**config.mk**
```make
export PLATFORM = ihp-sg13g2
export DESIGN_NAME = mult_step_sequencer
export DESIGN_NICKNAME = d
export VERILOG_FILES = /design/src/rtl/mult_pkg.sv /design/src/rtl/mult_step_sequencer.sv
export SDC_FILE = /design/constraint.sdc
export NUM_CORES = 1
export LEC_CHECK = 0
export ABC_AREA = 1
export CORE_AREA = 20 20 83 86
export DETAILED_ROUTE_END_ITERATION = 12
export DIE_AREA = 0 0 103 106
export DONT_BUFFER_PORTS = 1
export GPL_TIMING_DRIVEN = 0
export HOLD_SLACK_MARGIN = 0.02
export PLACE_DENSITY = 0.55
export SYNTH_ARGS = -nofsm -noshare
export SYNTH_HDL_FRONTEND = slang
export SYNTH_SLANG_ARGS = --single-unit
export TNS_END_PERCENT = 5
```
**constraint.sdc**
```tcl
create_clock -name clk -period 1.15 [get_ports clk]
set_input_delay 0.23 -clock clk [delete_from_list [all_inputs] [get_ports clk]]
set_output_delay 0.23 -clock clk [all_outputs]
set_load 0.03 [all_outputs]
```
**src/rtl/mult_pkg.sv**
```systemverilog
// Shared definitions for the shift-add multiplier: sequencer state encoding
// and the default operand width used by both control and datapath.
package mult_pkg;

    typedef enum logic [1:0] {
        IDLE = 2'd0,
        RUN  = 2'd1,
        DONE = 2'd2
    } seq_state_t;

    localparam int MULT_STEPS = 8;

endpackage

```
**src/rtl/mult_step_sequencer.sv**
```systemverilog
// Iteration sequencer for the shift-add multiplier. It counts the remaining
// iterations down and the bit index up, supports a runtime length with abort,
// and provides busy/last/done handshakes to the multiplier controller.
module mult_step_sequencer
    import mult_pkg::*;
#(
    parameter int STEPS = MULT_STEPS,
    parameter int CNT_W = $clog2(STEPS) + 1
) (
    input  logic             clk,
    input  logic             n_reset,
    input  logic             start,
    input  logic [CNT_W-1:0] len,
    input  logic             step,
    input  logic             abort,
    output logic [CNT_W-1:0] count,
    output logic [CNT_W-1:0] index,
    output logic             busy,
    output logic             last,
    output logic             done
);

    localparam logic [CNT_W-1:0] STEPS_C = CNT_W'(STEPS);
    localparam logic [CNT_W-1:0] ONE_C   = CNT_W'(1);

    seq_state_t       state_q, state_d;
    logic [CNT_W-1:0] count_q, count_d;
    logic [CNT_W-1:0] index_q, index_d;
    logic             done_q,  done_d;

    // Effective length: zero or anything beyond the operand width means a
    // full-width operation. The compare is done at CNT_W bits.
    function automatic logic [CNT_W-1:0] eff_len(input logic [CNT_W-1:0] req);
        if (req == '0 || req > STEPS_C) begin
            return STEPS_C;
        end
        return req;
    endfunction

    // Next-state and counter update for the IDLE/RUN/DONE control FSM.
    always_comb begin
        // NOTE: every signal gets a default first so no path leaves it
        // unassigned; otherwise synthesis infers a latch.
        state_d = state_q;
        count_d = count_q;
        index_d = index_q;
        done_d  = 1'b0;

        case (state_q)
            IDLE: begin
                if (start) begin
                    state_d = RUN;
                    count_d = eff_len(len) - ONE_C;
                    index_d = '0;
                end
            end

            RUN: begin
                if (abort) begin
                    state_d = IDLE;
                    count_d = '0;
                    index_d = '0;
                end else if (step) begin
                    if (count_q == '0) begin
                        // Final iteration: counters freeze so index keeps L-1.
                        state_d = DONE;
                        done_d  = 1'b1;
                    end else begin
                        count_d = count_q - ONE_C;
                        index_d = index_q + ONE_C;
                    end
                end
            end

            DONE: begin
                // Back-to-back start skips IDLE; abort here just cancels it.
                if (start && !abort) begin
                    state_d = RUN;
                    count_d = eff_len(len) - ONE_C;
                    index_d = '0;
                end else begin
                    state_d = IDLE;
                end
            end

            default: begin
                state_d = IDLE;
            end
        endcase
    end

    // State and counter registers with synchronous active-low reset.
    always_ff @(posedge clk) begin
        // NOTE: sequential state uses non-blocking assignments so every
        // register samples the pre-edge values, matching real flops.
        if (!n_reset) begin
            state_q <= IDLE;
            count_q <= '0;
            index_q <= '0;
            done_q  <= 1'b0;
        end else begin
            state_q <= state_d;
            count_q <= count_d;
            index_q <= index_d;
            done_q  <= done_d;
        end
    end

    // Outputs decode from registers only; no input reaches them combinationally.
    always_comb begin
        busy  = (state_q == RUN);
        last  = (state_q == RUN) && (count_q == '0);
        count = count_q;
        index = index_q;
        done  = done_q;
    end

endmodule

```
**ihp-sg13g2_excerpts/config.mk**
```make
# Excerpt of ihp-sg13g2/config.mk
# A value set with ?= is a default, which the design's own settings replace.
export DONT_USE_CELLS += \
sg13g2_lgcp_1 \
sg13g2_sighold \
sg13g2_slgcp_1 \
sg13g2_dfrbp_2
export IO_PLACER_V ?= Metal2
export IO_PLACER_H ?= Metal3
export CORE_MARGIN ?= 17.5
export PLACE_DENSITY ?= 0.65
export MIN_ROUTING_LAYER    ?= Metal2
export MAX_ROUTING_LAYER    ?= Metal5
```
**ihp-sg13g2_excerpts/tech.lef**
```lef
# Excerpt of ihp-sg13g2/lef/sg13g2_tech.lef
LAYER Metal2
  TYPE ROUTING ;
  DIRECTION VERTICAL ;
  PITCH 0.48 ;
  WIDTH 0.20 ;
END Metal2
LAYER Metal3
  TYPE ROUTING ;
  DIRECTION HORIZONTAL ;
  PITCH 0.42 ;
  WIDTH 0.20 ;
END Metal3
LAYER Metal4
  TYPE ROUTING ;
  DIRECTION VERTICAL ;
  PITCH 0.48 ;
  WIDTH 0.20 ;
END Metal4
LAYER Metal5
  TYPE ROUTING ;
  DIRECTION HORIZONTAL ;
  PITCH 0.42 ;
  WIDTH 0.20 ;
END Metal5
# Excerpt of ihp-sg13g2/lef/sg13g2_stdcell.lef
SITE CoreSite
  CLASS CORE ;
  SIZE 0.48 BY 3.78 ;
END CoreSite
```
**ihp-sg13g2_excerpts/setRC.tcl**
```tcl
# Excerpt of ihp-sg13g2/setRC.tcl
# kohm/um and pF/um, for estimates until the routed wires are extracted.
set_layer_rc -layer Metal2 -resistance 2.53519E-03 -capacitance 1.69121E-04
set_layer_rc -layer Metal3 -resistance 1.54329E-03 -capacitance 1.82832E-04
set_layer_rc -layer Metal4 -resistance 6.31424E-04 -capacitance 1.66454E-04
set_layer_rc -layer Metal5 -resistance 6.84051E-04 -capacitance 8.57431E-05
set_wire_rc -signal -resistance 2.07259E-03 -capacitance 1.73072E-04
set_wire_rc -clock -resistance 2.48603E-03 -capacitance 1.44812E-04
```
**ihp-sg13g2_excerpts/cells.lib**
```liberty
/* An excerpt, not the whole library; the values are those that the flow read. Cells: for some kinds
   of gate, the type with the most instances after synthesis (run 1). Some cells of the worst setup
   path after layout (run 1) are included. Some of that path's arcs have their delay table, with
   only the index points near the path's slews and loads. Everything else is left out. */
/* ihp-sg13g2/lib/sg13g2_stdcell_typ_1p20V_25C.lib */
library (sg13g2_stdcell_typ_1p20V_25C) {
  delay_model : table_lookup;
  capacitive_load_unit (1,pf);
  leakage_power_unit : "1pW";
  time_unit : "1ns";
  voltage_unit : "1V";
  nom_temperature : 25;
  nom_voltage : 1.2;
  operating_conditions (sg13g2_stdcell_typ_1p20V_25C) {
    process : 1;
    temperature : 25;
    voltage : 1.2;
  }
  lu_table_template (TIMING_DELAY_7x7ds1) {
    variable_1 : input_net_transition;
    variable_2 : total_output_net_capacitance;
  }
  cell (sg13g2_buf_2) {
    area : 9.072;
    pin (X) {
      direction : "output";
      function : "A";
      timing () {
        related_pin : "A";
        timing_sense : positive_unate;
        timing_type : combinational;
        cell_fall (TIMING_DELAY_7x7ds1) {
          index_1 ("0.0186, 0.0966");
          index_2 ("0.001, 0.0468, 0.078");
          values ( \
            "0.0610477, 0.122568, 0.157706", \
            "0.0973287, 0.160149, 0.195372" \
          );
        }
      }
    }
    pin (A) {
      direction : "input";
      capacitance : 0.00261926;
    }
  }
  cell (sg13g2_dfrbpq_1) {
    area : 48.9888;
    cell_leakage_power : 510.516;
    pin (Q) {
      direction : "output";
      function : "IQ";
    }
    pin (CLK) {
      direction : "input";
      capacitance : 0.00276968;
    }
    pin (D) {
      direction : "input";
      capacitance : 0.00141962;
    }
    pin (RESET_B) {
      direction : "input";
      capacitance : 0.00508666;
    }
    ff (IQ,IQN) {
      clear : "RESET_B'";
      clocked_on : "CLK";
      next_state : "D";
    }
  }
  cell (sg13g2_dfrbpq_2) {
    area : 50.8032;
    pin (Q) {
      direction : "output";
      function : "IQ";
      timing () {
        related_pin : "CLK";
        timing_sense : non_unate;
        timing_type : rising_edge;
        cell_rise (TIMING_DELAY_7x7ds1) {
          index_1 ("0.0186, 0.0966, 0.174");
          index_2 ("0.001, 0.0468");
          values ( \
            "0.167479, 0.239245", \
            "0.205028, 0.276785", \
            "0.230715, 0.302456" \
          );
        }
      }
    }
    pin (CLK) {
      direction : "input";
      capacitance : 0.00277906;
    }
    pin (D) {
      direction : "input";
      capacitance : 0.00142328;
    }
    pin (RESET_B) {
      direction : "input";
      capacitance : 0.00513072;
    }
    ff (IQ,IQN) {
      clear : "RESET_B'";
      clocked_on : "CLK";
      next_state : "D";
    }
  }
  cell (sg13g2_inv_1) {
    area : 5.4432;
    cell_leakage_power : 63.0032;
    pin (Y) {
      direction : "output";
      function : "!(A)";
    }
    pin (A) {
      direction : "input";
      capacitance : 0.00286745;
    }
  }
  cell (sg13g2_inv_2) {
    area : 7.2576;
    pin (Y) {
      direction : "output";
      function : "!(A)";
      timing () {
        related_pin : "A";
        timing_sense : negative_unate;
        timing_type : combinational;
        cell_fall (TIMING_DELAY_7x7ds1) {
          index_1 ("0.0186, 0.0966");
          index_2 ("0.001, 0.0468");
          values ( \
            "0.0173028, 0.0716669", \
            "0.0342181, 0.117249" \
          );
        }
      }
    }
    pin (A) {
      direction : "input";
      capacitance : 0.00567488;
    }
  }
  cell (sg13g2_nand2_1) {
    area : 7.2576;
    cell_leakage_power : 81.2456;
    pin (Y) {
      direction : "output";
      function : "!(A*B)";
    }
    pin (A) {
      direction : "input";
      capacitance : 0.00288593;
    }
    pin (B) {
      direction : "input";
      capacitance : 0.00297812;
    }
  }
  cell (sg13g2_nand2_2) {
    area : 10.8864;
    pin (Y) {
      direction : "output";
      function : "!(A*B)";
      timing () {
        related_pin : "A";
        timing_sense : negative_unate;
        timing_type : combinational;
        cell_rise (TIMING_DELAY_7x7ds1) {
          index_1 ("0.0186, 0.0966, 0.174");
          index_2 ("0.001, 0.0468, 0.078");
          values ( \
            "0.0204448, 0.0866931, 0.130066", \
            "0.0389719, 0.129352, 0.17423", \
            "0.0479238, 0.162963, 0.213153" \
          );
        }
      }
    }
    pin (A) {
      direction : "input";
      capacitance : 0.00559162;
    }
    pin (B) {
      direction : "input";
      capacitance : 0.00571313;
    }
  }
  cell (sg13g2_nand2b_1) {
    area : 9.072;
    pin (Y) {
      direction : "output";
      function : "!(!A_N*B)";
      timing () {
        related_pin : "B";
        timing_sense : negative_unate;
        timing_type : combinational;
        cell_fall (TIMING_DELAY_7x7ds1) {
          index_1 ("0.0186, 0.0966");
          index_2 ("0.001, 0.0234");
          values ( \
            "0.0378554, 0.132506", \
            "0.0611691, 0.167966" \
          );
        }
      }
    }
    pin (A_N) {
      direction : "input";
      capacitance : 0.00224218;
    }
    pin (B) {
      direction : "input";
      capacitance : 0.00302537;
    }
  }
  cell (sg13g2_nor2_1) {
    area : 7.2576;
    cell_leakage_power : 82.9235;
    pin (Y) {
      direction : "output";
      function : "!(A+B)";
    }
    pin (A) {
      direction : "input";
      capacitance : 0.00304068;
    }
    pin (B) {
      direction : "input";
      capacitance : 0.00291906;
    }
  }
  cell (sg13g2_nor2_2) {
    area : 10.8864;
    pin (Y) {
      direction : "output";
      function : "!(A+B)";
      timing () {
        related_pin : "B";
        timing_sense : negative_unate;
        timing_type : combinational;
        cell_rise (TIMING_DELAY_7x7ds1) {
          index_1 ("0.0186, 0.0966");
          index_2 ("0.039, 0.0648, 0.108");
          values ( \
            "0.144975, 0.219761, 0.344584", \
            "0.179925, 0.255235, 0.380412" \
          );
        }
      }
    }
    pin (A) {
      direction : "input";
      capacitance : 0.00580332;
    }
    pin (B) {
      direction : "input";
      capacitance : 0.00560432;
    }
  }
  cell (sg13g2_nor2b_2) {
    area : 12.7008;
    pin (Y) {
      direction : "output";
      function : "!(A+!B_N)";
      timing () {
        related_pin : "B_N";
        timing_sense : positive_unate;
        timing_type : combinational;
        cell_fall (TIMING_DELAY_7x7ds1) {
          index_1 ("0.0186, 0.0966");
          index_2 ("0.001, 0.0468");
          values ( \
            "0.0700496, 0.129777", \
            "0.10684, 0.167617" \
          );
        }
      }
    }
    pin (A) {
      direction : "input";
      capacitance : 0.00567165;
    }
    pin (B_N) {
      direction : "input";
      capacitance : 0.00268047;
    }
  }
}
```
# ---- After elaboration in Yosys (flattened, before gate mapping)
# Index checks and enable logic that the tools add are counted.
dict set report word_totals {
  reg_bits 11
  out_inout_bits 11
  inputBits 9
  n_memories 0
  elab_cells 61
  ramBits 0
  latchBits 0
  mem_bits_ro 0
}
dict set report op_classes {
  order_cmp 1
  muxes 31
  shifts 0
  bitwise_logic 3
  mul 0
  add_sub_neg 4
  n_eq_ne 7
  div_mod_pow 0
  n_reduce_logical 11
}
# op n
set ops {}
lappend ops {{$mux W4} 17}
lappend ops {{$pmux W4 S3} 2}
lappend ops {{$sub A4 B1 Y4 const B} 3}
lappend ops {{$logic_not A4 Y1} 2}
lappend ops {{$mux W2} 4}
lappend ops {{$mux W1} 7}
lappend ops {{$ne A3 B3 Y1 const B} 2}
lappend ops {{$pmux W2 S3} 1}
lappend ops {{$reduce_and A5 Y1} 1}
lappend ops {{$add A4 B1 Y4 const B} 1}
lappend ops {{$gt A4 B4 Y1 const B} 1}
lappend ops {{$ne A2 B2 Y1 const B} 2}
lappend ops {{$reduce_or A4 Y1} 1}
lappend ops {{$ne A3 B2 Y1 const B} 1}
lappend ops {{$not A1 Y1} 3}
lappend ops {{$reduce_and A3 Y1} 1}
lappend ops {{$reduce_bool A3 Y1} 1}
lappend ops {{$eq A2 B1 Y1 const B} 1}
lappend ops {{$eq A2 B2 Y1 const B} 1}
lappend ops {{$logic_and A1 B1 Y1} 2}
lappend ops {{$logic_not A2 Y1} 1}
lappend ops {{$logic_not A1 Y1} 1}
lappend ops {{$logic_or A1 B1 Y1} 1}

# ---- Logic depth before layout (Yosys ltp)
# Gate-level depths: netlist (run 1).
dict set report logic_depth {
  ltp_word 11
  ltp_mapped 9
}

# ---- Worst setup path before layout (run 1)
# No wires, ideal clock.
dict set report synth_path {
  kind {reg2reg}
  from {reg state_q[0]}
  to {reg count_q[2], in the netlist count[2]}
  arrival_ns 0.877
  required_time_ns 1.030
  setup_time_ns 0.120
  stages_incl_launch_ff 9
  setup_slack_ns 0.153
  synth_period_minus_slack_ns 0.997
  path_cell_list {dfrbpq_1 -> inv_2 -> nor2_2 -> nand2_2 -> inv_4 -> nand2_2 -> nor2b_2 -> nand2_2 -> nor2b_2}
}
dict set report synth_between {
  elab_chain_len 3
}
# item line_no
set synth_lines {}
lappend synth_lines {{from (decl)} mult_step_sequencer.sv:26} ;# seq_state_t state_q, state_d;
lappend synth_lines {{from (signal assigned)} mult_step_sequencer.sv:102} ;# state_q <= state_d;
lappend synth_lines {{$eq A2 B1 Y1 (*)} -}
lappend synth_lines {{net busy} mult_step_sequencer.sv:18} ;# output logic busy,
lappend synth_lines {{$ne A3 B3 Y1 (no source line) / $reduce_bool A3 Y1 (equally long branches)} -}
lappend synth_lines {{$reduce_and A5 Y1 (no source line)} -}
lappend synth_lines {{to (signal assigned)} mult_step_sequencer.sv:103} ;# count_q <= count_d;
lappend synth_lines {{to (decl)} mult_step_sequencer.sv:27} ;# logic [CNT_W-1:0] count_q, count_d;
# Mark *: on every way through the listed nets, which the timed path passes. The rest lies on a longest branch.
# A chain may end at the register's enable or synchronous reset.

# ---- Worst setup path in the final report (run 1)
dict set report layout_path {
  from {reg state_q[0]}
  to {reg count_q[1], in the netlist count[1]}
}
# Same word-level chain as after synthesis.

# ---- The excerpt's cells in the synthesized netlist (run 1)
# cell n total_area_um2
set synth_cells_by_type {}
lappend synth_cells_by_type {nand2_1 20 145.2}
lappend synth_cells_by_type {inv_1 14 76.2}
lappend synth_cells_by_type {dfrbpq_1 11 538.9}
lappend synth_cells_by_type {nand2_2 11 119.8}
lappend synth_cells_by_type {nor2_1 10 72.6}
lappend synth_cells_by_type {nor2b_2 6 76.2}
lappend synth_cells_by_type {nand2b_1 4 36.3}
lappend synth_cells_by_type {nor2_2 2 21.8}
lappend synth_cells_by_type {inv_2 1 7.3}
lappend synth_cells_by_type {{other types (11)} 30 284.8}
lappend synth_cells_by_type {{all cells} 109 1378.9}

# ---- Cell delays on the worst setup path of the routed design (run 1)
# With extracted wires. A load is pins plus wire; the timer also models wire resistance, so a delay can differ from the table's value at that load.
dict set report layout_launch {
  kind {reg2reg}
  launch_clk_at_ns 0.1641
}
# cell pins edges input_wire_delay_ns input_transition_ns load_pF cell_delay_ns
set layout_path_arcs {}
lappend layout_path_arcs {dfrbpq_2 {CLK -> Q} {rise -> rise} 0.0000 0.0667 0.0173 0.2161}
lappend layout_path_arcs {inv_2 {A -> Y} {rise -> fall} 0.0002 0.0478 0.0062 0.0310}
lappend layout_path_arcs {nor2_2 {B -> Y} {fall -> rise} 0.0000 0.0202 0.0518 0.1825}
lappend layout_path_arcs {nand2_2 {A -> Y} {rise -> fall} 0.0003 0.2246 0.0164 0.1190}
lappend layout_path_arcs {buf_2 {A -> X} {fall -> fall} 0.0001 0.0905 0.0111 0.1083}
lappend layout_path_arcs {nand2_2 {A -> Y} {fall -> rise} 0.0001 0.0314 0.0128 0.0415}
lappend layout_path_arcs {nand2_2 {A -> Y} {rise -> fall} 0.0002 0.0486 0.0071 0.0503}
lappend layout_path_arcs {nand3_1 {A -> Y} {fall -> rise} 0.0000 0.0378 0.0147 0.0732}
lappend layout_path_arcs {nand2b_1 {B -> Y} {rise -> fall} 0.0002 0.0836 0.0038 0.0706}
lappend layout_path_arcs {nor2b_2 {B_N -> Y} {fall -> fall} 0.0000 0.0423 0.0019 0.0823}
dict set report layout_capture {
  arrival_ns 1.1402
  required_time_ns 1.2075
  setup_slack_ns 0.0673
}

==> flow_summary.yaml, run 1 <==
status:
  status: "complete, no violations"
sta:
  max_freq_ghz: 0.924
  hold_violations: 0
  whs_ns: 0.165
  drv_fanout: 0
  finalCriticalPeriod_ns: 1.08
  slew_headroom_pct: 91.0
  rsz0062_at_grt: "yes"
  setup_violations: 0
  finalClockSkew_ns: 0.00411
  slew_viol_final: 0
  tightest_slew_ns: 0.225
  finalCritPeriodShare_pct: 94.1
detailed_routing:
  wl_mm: 2.45
  vias: 677
  first_pass_iters: 4
  drc: 0
  drt-metal2-wl_mm: 1.27
  top_layer_used: "Metal4"
  routed-wl-metal3_mm: 1.15
  wl_per_cell_um: 18.3
  wl_metal4_um: 34
  drt-vias-per-instance: 5.05
  drt-initial-drc-count: 61
  final_antenna_net_count: 0
cts:
  numCtsBuffers: 3
  clk_path_buf_depth: 2
  cts_tree: "done"
  clock_sinks: 11
  clkTransAtPathRegs_ns: 0.07
  clockRootBuffer: "buf_2"
  cts_max_level: 1
  cts_hold_buf: 0
  clock_latency_ns: 0.16
global_route:
  grt_pass1_wl_mm: 4.05
  grt_max_degree: 9
  antenna_found_initial: 0
  grt_overflow: 0
  grt_pass1_vias: 672
  grt_use_total_pct: 3.39
finish:
  diodes: 0
  area.growth.synth_to_final_pct: 15.9
  layout.nets: 144
  drive_gt1_share_pct: 29.1
  final_design_area_no_fill_mm2: 0.00160
worst_setup_path:
  cp_max_fo: 4
  critical_path_class: "flop to flop"
  reg2reg_to: "count[1]"
  crit_arrival_ns: 1.14
  rr_startpoint: "state_q[0]"
  ff2ff_setup_slack_ns: 0.07
  worstSetupStartpointType: "flop"
  reg2reg_depth: 9
  cp.required_ns: 1.21
  end_kind: "flop"
yosys:
  synth-seq-area-share_pct: 39.1
  syn_avg_cell_area_um2: 12.7
  synth_area_mm2: 0.00138
  yosysTopAreaCellShare_pct: 39.1
  ys.warnings.count: 1
  ys_seq_elements: 11
  ys_types: 20
  synthCells: 109
  synth_area_leader_cell: "dfrbpq_1"
  synthTopCellsByArea: "dfrbpq_1 (39%), nand2_1 (11%), nand2_2 (8.7%)"
floorplanning:
  die_area_mm2: 0.0109
  die_w_um: 103
  rows: 16
  start_util_pct: 36.5
  die_h_um: 106
  ioPinCount: 20
  core_area_mm2: 0.00377
  tap_cells: 0
place:
  dp_hpwl_mm: 1.97
  gp_congestion: 0.497
  portBuffers: 0
  placed_cell_area_mm2: 0.00146
hold_path:
  min_from: "step"
  hp-class: "input port to flop"
  whs_path_depth: 2
  hold_path_end: "done"
job:
  drv_cap: 0
power_and_ir_drop:
  p_per_area_mw_per_mm2: 656
  p_leak_nw: 138
  ir_worst_vdd_mv: 4.13
-- cells by family (layout without fill, tap and decap cells) --
group                     after synthesis  after routing  share of synthesized area (%)
AOI/OAI and AO/OA                       8              8                           5.52
xor gates and xnor gates                1              1                           1.05
buffers and inverters                  17             32                           7.37
DFF                                    11             11                           39.1
other                                   1             11                          0.526
and+or+nand+nor                        71             71                           46.4
-- what timing repair did --
action                     4_1_cts  5_1_grt
setup endpoints to repair        5        9
pin swaps                        3        9
setup buffers                    2        8
resized for setup                7        5
-- registers in the layout, summed over array words and instances (netlist names) --
signal,flops
state_q,2
count,4
index,4
done,1
-- critical path, cell delays in order (launching register included) --
cell	delay, ns
dfrbpq_2	0.22
inv_2	0.03
nor2_2	0.18
nand2_2	0.12
buf_2	0.11
nand2_2	0.04
nand2_2	0.05
nand3_1	0.07
nand2b_1	0.07
nor2b_2	0.08
-- where the power goes --
part / switching, W / internal [W]
Sequential: 0.0000531 / 0.000569
Combinational: 0.000167 / 0.000125
Clock: 0.0000793 / 0.0000548
-- metrics by stage --
step	setup TNS, ns	util, %	instances	total power (W)	setup slack, ns
final	0	42.4	134	0.00105	0.0673
after global routing	-0.283	42.4	134	0.00112	-0.0453
after CTS	0	40.4	126	0.00103	0.00860
after detailed placement	0	38.7	120	0.000878	0.0205
after global placement	0	38.5	119	0.000874	0.0252
after floorplan	0	-	119	0.000831	0.153
-- routing by layer --
metal	vias up	global-route usage [%]
Metal1	385	-
Metal2	284	8.14
Metal3	8	5.76
Metal4	0	0
Metal5	-	0
-- Yosys cell counts --
cell type,number
buf_1,1
nand2b_2,1
xnor2_1,1
nand2_2,11
tiehi,1
nand3_1,9
dfrbpq_1,11
inv_4,1
nor2_2,2
nand2b_1,4
inv_1,14
nand2_1,20
nor2b_1,2
a22oi_1,2
nor2_1,10
o21ai_1,3
nor3_1,6
nor2b_2,6
inv_2,1
a21oi_1,3
-- worst max path at each step --
stage	start	end	slack, ns	depth (start not counted)
floorplan	state_q[0]	count[2]	0.15	8
global placement	state_q[0]	index[0]	0.03	9
detailed placement	state_q[0]	index[0]	0.02	9
CTS	state_q[0]	index[0]	0.009	9
global route	state_q[0]	index[1]	-0.05	8
finish	state_q[0]	count[1]	0.07	9
-- cells in the final DEF, fill, tap and decap left out, drive strengths merged --
cell	netlist	layout
nand2	31	31
inv	16	17
nor2b	8	8
buf	1	15
nor3	6	6
nand3	9	9
xnor2	1	1
o21ai	3	3
tiehi	1	11
nor2	12	12
dfrbpq	11	11
nand2b	5	5
a21oi	3	3
a22oi	2	2
-- layout make-up --
| type | instances | area [um2] |
|---|---|---|
| Clock inverter | 1 | 5.44 |
| Clock buffer | 3 | 27.2 |
| Multi-Input combinational cell | 80 | 749 |
| Inverter | 16 | 98.0 |
| Tie cell | 11 | 79.8 |
| Sequential cell | 11 | 548 |
| Timing Repair Buffer | 11 | 83.5 |
| Fill cell | 260 | 2180 |
| Buffer | 1 | 7.26 |
(Power assumes the default switching activity.)
==> run 2: changes to the inputs <==
- ABC_AREA: 1 -> not set
- GPL_ROUTABILITY_DRIVEN: not set -> 0
- GPL_TIMING_DRIVEN: 0 -> not set
==> flow_summary.yaml, run 2 <==
detailed_routing:
  wl_mm: 2.68
  drt-initial-drc-count: 50
  first_pass_iters: 4
  drt-vias-per-instance: 5.72
  routed-wl-metal3_mm: 1.15
  wl_metal4_um: 61
  drt-metal2-wl_mm: 1.47
  wl_per_cell_um: 22.7
  drc: 0
  final_antenna_net_count: 0
  vias: 675
floorplanning:
  die_w_um: 103
  tap_cells: 0
  die_area_mm2: 0.0109
  ioPinCount: 20
  die_h_um: 106
  core_area_mm2: 0.00377
  start_util_pct: 36.3
  rows: 16
sta:
  drv_fanout: 0
  max_freq_ghz: 0.939
  slew_headroom_pct: 86.1
  finalCritPeriodShare_pct: 92.6
  finalClockSkew_ns: 0.00525
  setup_tns_ns: 0
  setup_violations: 0
  slew_viol_final: 0
  finalCriticalPeriod_ns: 1.07
  rsz0062_at_grt: "no"
  whs_ns: 0.145
  tightest_slew_ns: 0.348
  hold_violations: 0
cts:
  numCtsBuffers: 3
  clk_path_buf_depth: 2
  clock_sinks: 11
  clock_latency_ns: 0.17
  cts_max_level: 1
  cts_hold_buf: 0
  clockRootBuffer: "buf_2"
  cts_tree: "done"
  clkTransAtPathRegs_ns: 0.07
yosys:
  ys_top_cells_by_count: "dfrbpq_1 (11), nand2_1 (8), nor2_1 (8)"
  synth_most_common_cell: "dfrbpq_1"
  syn_avg_cell_area_um2: 14.3
  ys_types: 30
  synth_area_leader_cell: "dfrbpq_1"
  ys.warnings.count: 1
  synthCells: 96
  ys.flop_type: "dfrbpq_1"
  synth_area_mm2: 0.00137
  ys_seq_elements: 11
  synth-seq-area-share_pct: 39.3
  synthTopCellsByArea: "dfrbpq_1 (39%), nand4_1 (4.8%), nand2_1 (4.2%)"
  yosysTopAreaCellShare_pct: 39.3
worst_setup_path:
  crit_arrival_ns: 0.84
  cpPeakStageDelay_ns: 0.24
  critical_path_class: "flop to output port"
  cp_cell_sequence: "or4_1 > nor2_1 > buf_2"
  cp.required_ns: 0.92
  reg2reg_depth: 5
  worstSetupStartpointType: "flop"
  slowest_stage: "dfrbpq_1"
  end_kind: "output port"
  cp_max_fo: 6
power_and_ir_drop:
  p_leak_nw: 139
  p_per_area_mw_per_mm2: 541
  ir_worst_vdd_mv: 2.28
finish:
  mostFrequentLayoutCells: "tiehi (11), buf_1 (10), dfrbpq_1 (9), nor2_1 (8), nand2_1 (8)"
  layout.nets: 128
  area.growth.synth_to_final_pct: 11.8
  diodes: 0
  drive_gt1_share_pct: 11.0
  final_common_cell: "tiehi"
place:
  portBuffers: 0
  dp_hpwl_mm: 2.09
job:
  drv_cap: 0
global_route:
  grt_pass1_wl_mm: 4.32
  grt_pass1_vias: 672
  grt_max_degree: 20
  grt_use_total_pct: 3.68
  grt_overflow: 0
  antenna_found_initial: 0
hold_path:
  hp-class: "input port to flop"
  whs_path_depth: 1
status:
  status: "complete, no violations"
==> run 2: cell types whose count changed in the layout (fill, tap and decap cells not counted), sizes merged, moves of 4 or more <==
cell / delta
nand4: +6
nand3b: +4
nand3: -6
inv: -10
nand2: -23
==> run 2: final timing paths <==
check,startpoint,end,slack [ns]
setup / recovery,count[1],last,0.08
hold / removal,n_reset,state_q[1],0.14
setup reg to reg,state_q[0],count[2],0.11
hold reg to reg,index[0],index[1],0.37
==> run 2: kinds of logic after synthesis <==
logic type | Yosys count | share of synthesized area [%]
flops | 11 | 39.3
other cells | 1 | 0.530
buf+inv | 11 | 5.96
compound gates | 18 | 14.0
xor+xnor | 2 | 2.12
simple gates | 53 | 38.0
==> run 2: worst max-delay path, delay by kind of cell (launching register included) <==
family	cells	cell delay, ns
buf+inv	1	0.13
flops	1	0.24
simple gates	2	0.29
==> run 2: repair_timing <==
action | CTS | global route
hold endpoints to repair | 0 | 0
setup buffers | 1 | 0
pin swaps | 1 | 0
setup endpoints to repair | 1 | 2
resized for setup | 0 | 4
==> run 2: final cells by class <==
type | instances | area, um2
Clock buffer | 3 | 27.2
Clock inverter | 1 | 5.44
Fill cell | 266 | 2240
Inverter | 6 | 34.5
Multi-Input combinational cell | 73 | 742
Sequential cell | 11 | 543
Tie cell | 11 | 79.8
Timing Repair Buffer | 13 | 99.8
==> run 2: report_power, final <==
group / total, W / internal, W / switching [W]
logic: 0.000145 / 0.0000563 / 0.0000891
clock network: 0.000134 / 0.0000548 / 0.0000795
registers: 0.000549 / 0.000536 / 0.0000134
total: 0.000829 / 0.000647 / 0.000182
==> run 2: layer usage <==
layer	global-route usage, %	up-vias	part of all wire (%)
Metal5	0	-	0
Metal4	0.0920	0	2.3
Metal3	5.37	12	43
Metal2	9.98	281	55
Metal1	-	382	-
==> run 2: per-stage QoR <==
step	setup WS, ns	utilization (%)	instances	instance area, um2	power (W)
finish	0.0846	40.6	118	1530	0.000829
global route	0.00451	40.6	118	1530	0.000865
CTS	0.00924	40.4	118	1520	0.000836
detailed placement	0.118	39.3	113	1480	0.000697
global placement	0.130	39.3	113	1480	0.000698
floorplan	0.113	-	106	1440	0.000676
==> run 3: changes to the inputs <==
==> constraint.sdc (replaced) <==
create_clock -name clk -period 1.15 [get_ports clk]
set_input_delay 0 -clock clk [delete_from_list [all_inputs] [get_ports clk]]
set_output_delay 0 -clock clk [all_outputs]
set_load 0.03 [all_outputs]
==> flow_summary.yaml, run 3 (synthesis results as in run 2) <==
worst_setup_path:
  critical_path_class: "flop to flop"
  cp.required_ns: 1.20
  cpPeakStageDelay_ns: 0.33
  crit_start: "count[0]"
  worstSetupStartpointType: "flop"
  crit_arrival_ns: 1.14
  cp_max_fo: 8
  slowest_stage: "or4_1"
  rr_startpoint: "count[0]"
  ff2ff_setup_slack_ns: 0.05
  cp_cell_sequence: "or4_1 > buf_1 > nor3_2 > nand3b_1 > o21ai_1"
  end_kind: "flop"
sta:
  finalCriticalPeriod_ns: 1.10
  drv_fanout: 0
  slew_headroom_pct: 87.2
  tightest_slew_ns: 0.320
  whs_ns: 0.0356
  slew_viol_final: 0
  finalCritPeriodShare_pct: 95.4
  finalClockSkew_ns: 0.0129
  setup_violations: 0
  max_freq_ghz: 0.912
  hold_violations: 0
  rsz0062_at_grt: "no"
  setup_tns_ns: 0
power_and_ir_drop:
  swShare_pct: 23.5
  ir_worst_vdd_mv: 4.31
  seq_power_share_pct: 63.8
  p_int_w: 0.000656
  clockPowerShare_pct: 16.6
  p_per_area_mw_per_mm2: 521
  finalPower_w: 0.000857
  p_leak_nw: 135
  switchingPower_w: 0.000201
  pwr-share-comb_pct: 19.6
cts:
  clock_sinks: 11
  clkTransAtPathRegs_ns: 0.08
  clock_latency_ns: 0.17
  cts_tree: "done"
  clockRootBuffer: "buf_2"
  cts_max_level: 1
  post_cts.repair.setup_buffers: 0
  numCtsBuffers: 3
  clk_path_buf_depth: 2
global_route:
  grt_overflow: 0
  grtUsagemetal3_pct: 6.09
  use_metal4_pct: 0
  grt.busiest_layer: "Metal2"
  antenna_found_initial: 0
  grt_util_metal2_pct: 10.8
  grt_max_degree: 18
  grt_pass1_wl_mm: 4.76
  grt_pass1_vias: 725
  grt_use_total_pct: 4.04
floorplanning:
  tap_cells: 0
  rows: 16
  die_h_um: 106
  core_area_mm2: 0.00377
  start_util_pct: 36.3
  ioPinCount: 20
  die_area_mm2: 0.0109
  die_w_um: 103
hold_path:
  min_from: "abort"
  hp-class: "input port to flop"
finish:
  final_common_cell: "buf_1"
  mostFrequentLayoutCells: "buf_1 (14), tiehi (11), dfrbpq_1 (10), nor2_1 (8), nand2_1 (8)"
  fillerInstances: 258
  drive_gt1_share_pct: 7.87
  layout.nets: 137
  fin_cells: 127
  final_design_area_no_fill_mm2: 0.00165
  regArea_um2: 541
  multi_input_area_um2: 742
  diodes: 0
  area.growth.synth_to_final_pct: 20.1
detailed_routing:
  drc: 0
  wl_mm: 3.04
  vias: 753
  final_antenna_net_count: 0
  drt-vias-per-instance: 5.93
  wl_per_cell_um: 23.9
  drt-initial-drc-count: 96
  first_pass_iters: 4
job:
  drv_cap: 0
place:
  portBuffers: 0
  dp_hpwl_mm: 2.19
  placed_cell_area_mm2: 0.00149
  dpl.cell_count: 114
status:
  status: "complete, no violations"
[run 3: cell types whose count changed in the layout (fill, tap and decap cells not counted), sizes merged]
cell	previous run	this run
dlygate4sd3	0	6
buf	16	19
[run 3: critical path, delay by kind of cell, from the launching register on]
kind / cells / cell delay (ns)
flip-flops: 1 / 0.25
AND/OR/NAND/NOR: 3 / 0.53
AO/OA/AOI/OAI: 1 / 0.07
buffers and inverters: 1 / 0.13
[run 3: timing repair]
item | in CTS | in global routing
resized for setup | 0 | 3
setup endpoints to repair | 0 | 4
hold buffers | 6 | 0
hold endpoints to repair | 11 | 0
[run 3: final timing paths]
| check | endpoint | depth (start not counted) |
|---|---|---|
| setup / recovery | count[1] | 5 |
| hold / removal | state_q[0] | 3 |
| setup reg to reg | count[1] | 5 |
| hold reg to reg | index[0] | 2 |
[run 3: cell type report]
class,instances,area share (%)
clock buffers,3,1.65
clock inverters,1,0.331
inverters,6,1.98
multi-input cells,73,45.1
flip-flops and latches,11,32.9
tie cells,11,4.85
repair buffers,22,13.2
[run 3: power by group through the flow]
stage | Clock [W] | Combinational [W] | Sequential [W]
finish | 0.000142 | 0.000168 | 0.000547
floorplan | 0 | 0.000107 | 0.000569
CTS | 0.000151 | 0.000164 | 0.000545
global route | 0.000162 | 0.000185 | 0.000546
detailed placement | 0 | 0.000143 | 0.000556
global placement | 0 | 0.000141 | 0.000556
[run 3: routing by layer]
| metal | part of all wire (%) | vias to the layer above | routed length [um] |
|---|---|---|---|
| Metal1 | - | 399 | - |
| Metal3 | 45 | 16 | 1350 |
| Metal5 | 0 | - | 0 |
| Metal4 | 3.0 | 0 | 91 |
| Metal2 | 52 | 338 | 1590 |
[run 3: through the flow]
stage / worst slack, ns / utilization (%)
final: 0.0530 / 43.6
after global routing: 0.000505 / 43.6
after CTS: 0.0276 / 42.9
after detailed placement: 0.0776 / 39.4
after global placement: 0.125 / 39.4
after floorplan: 0.124 / -
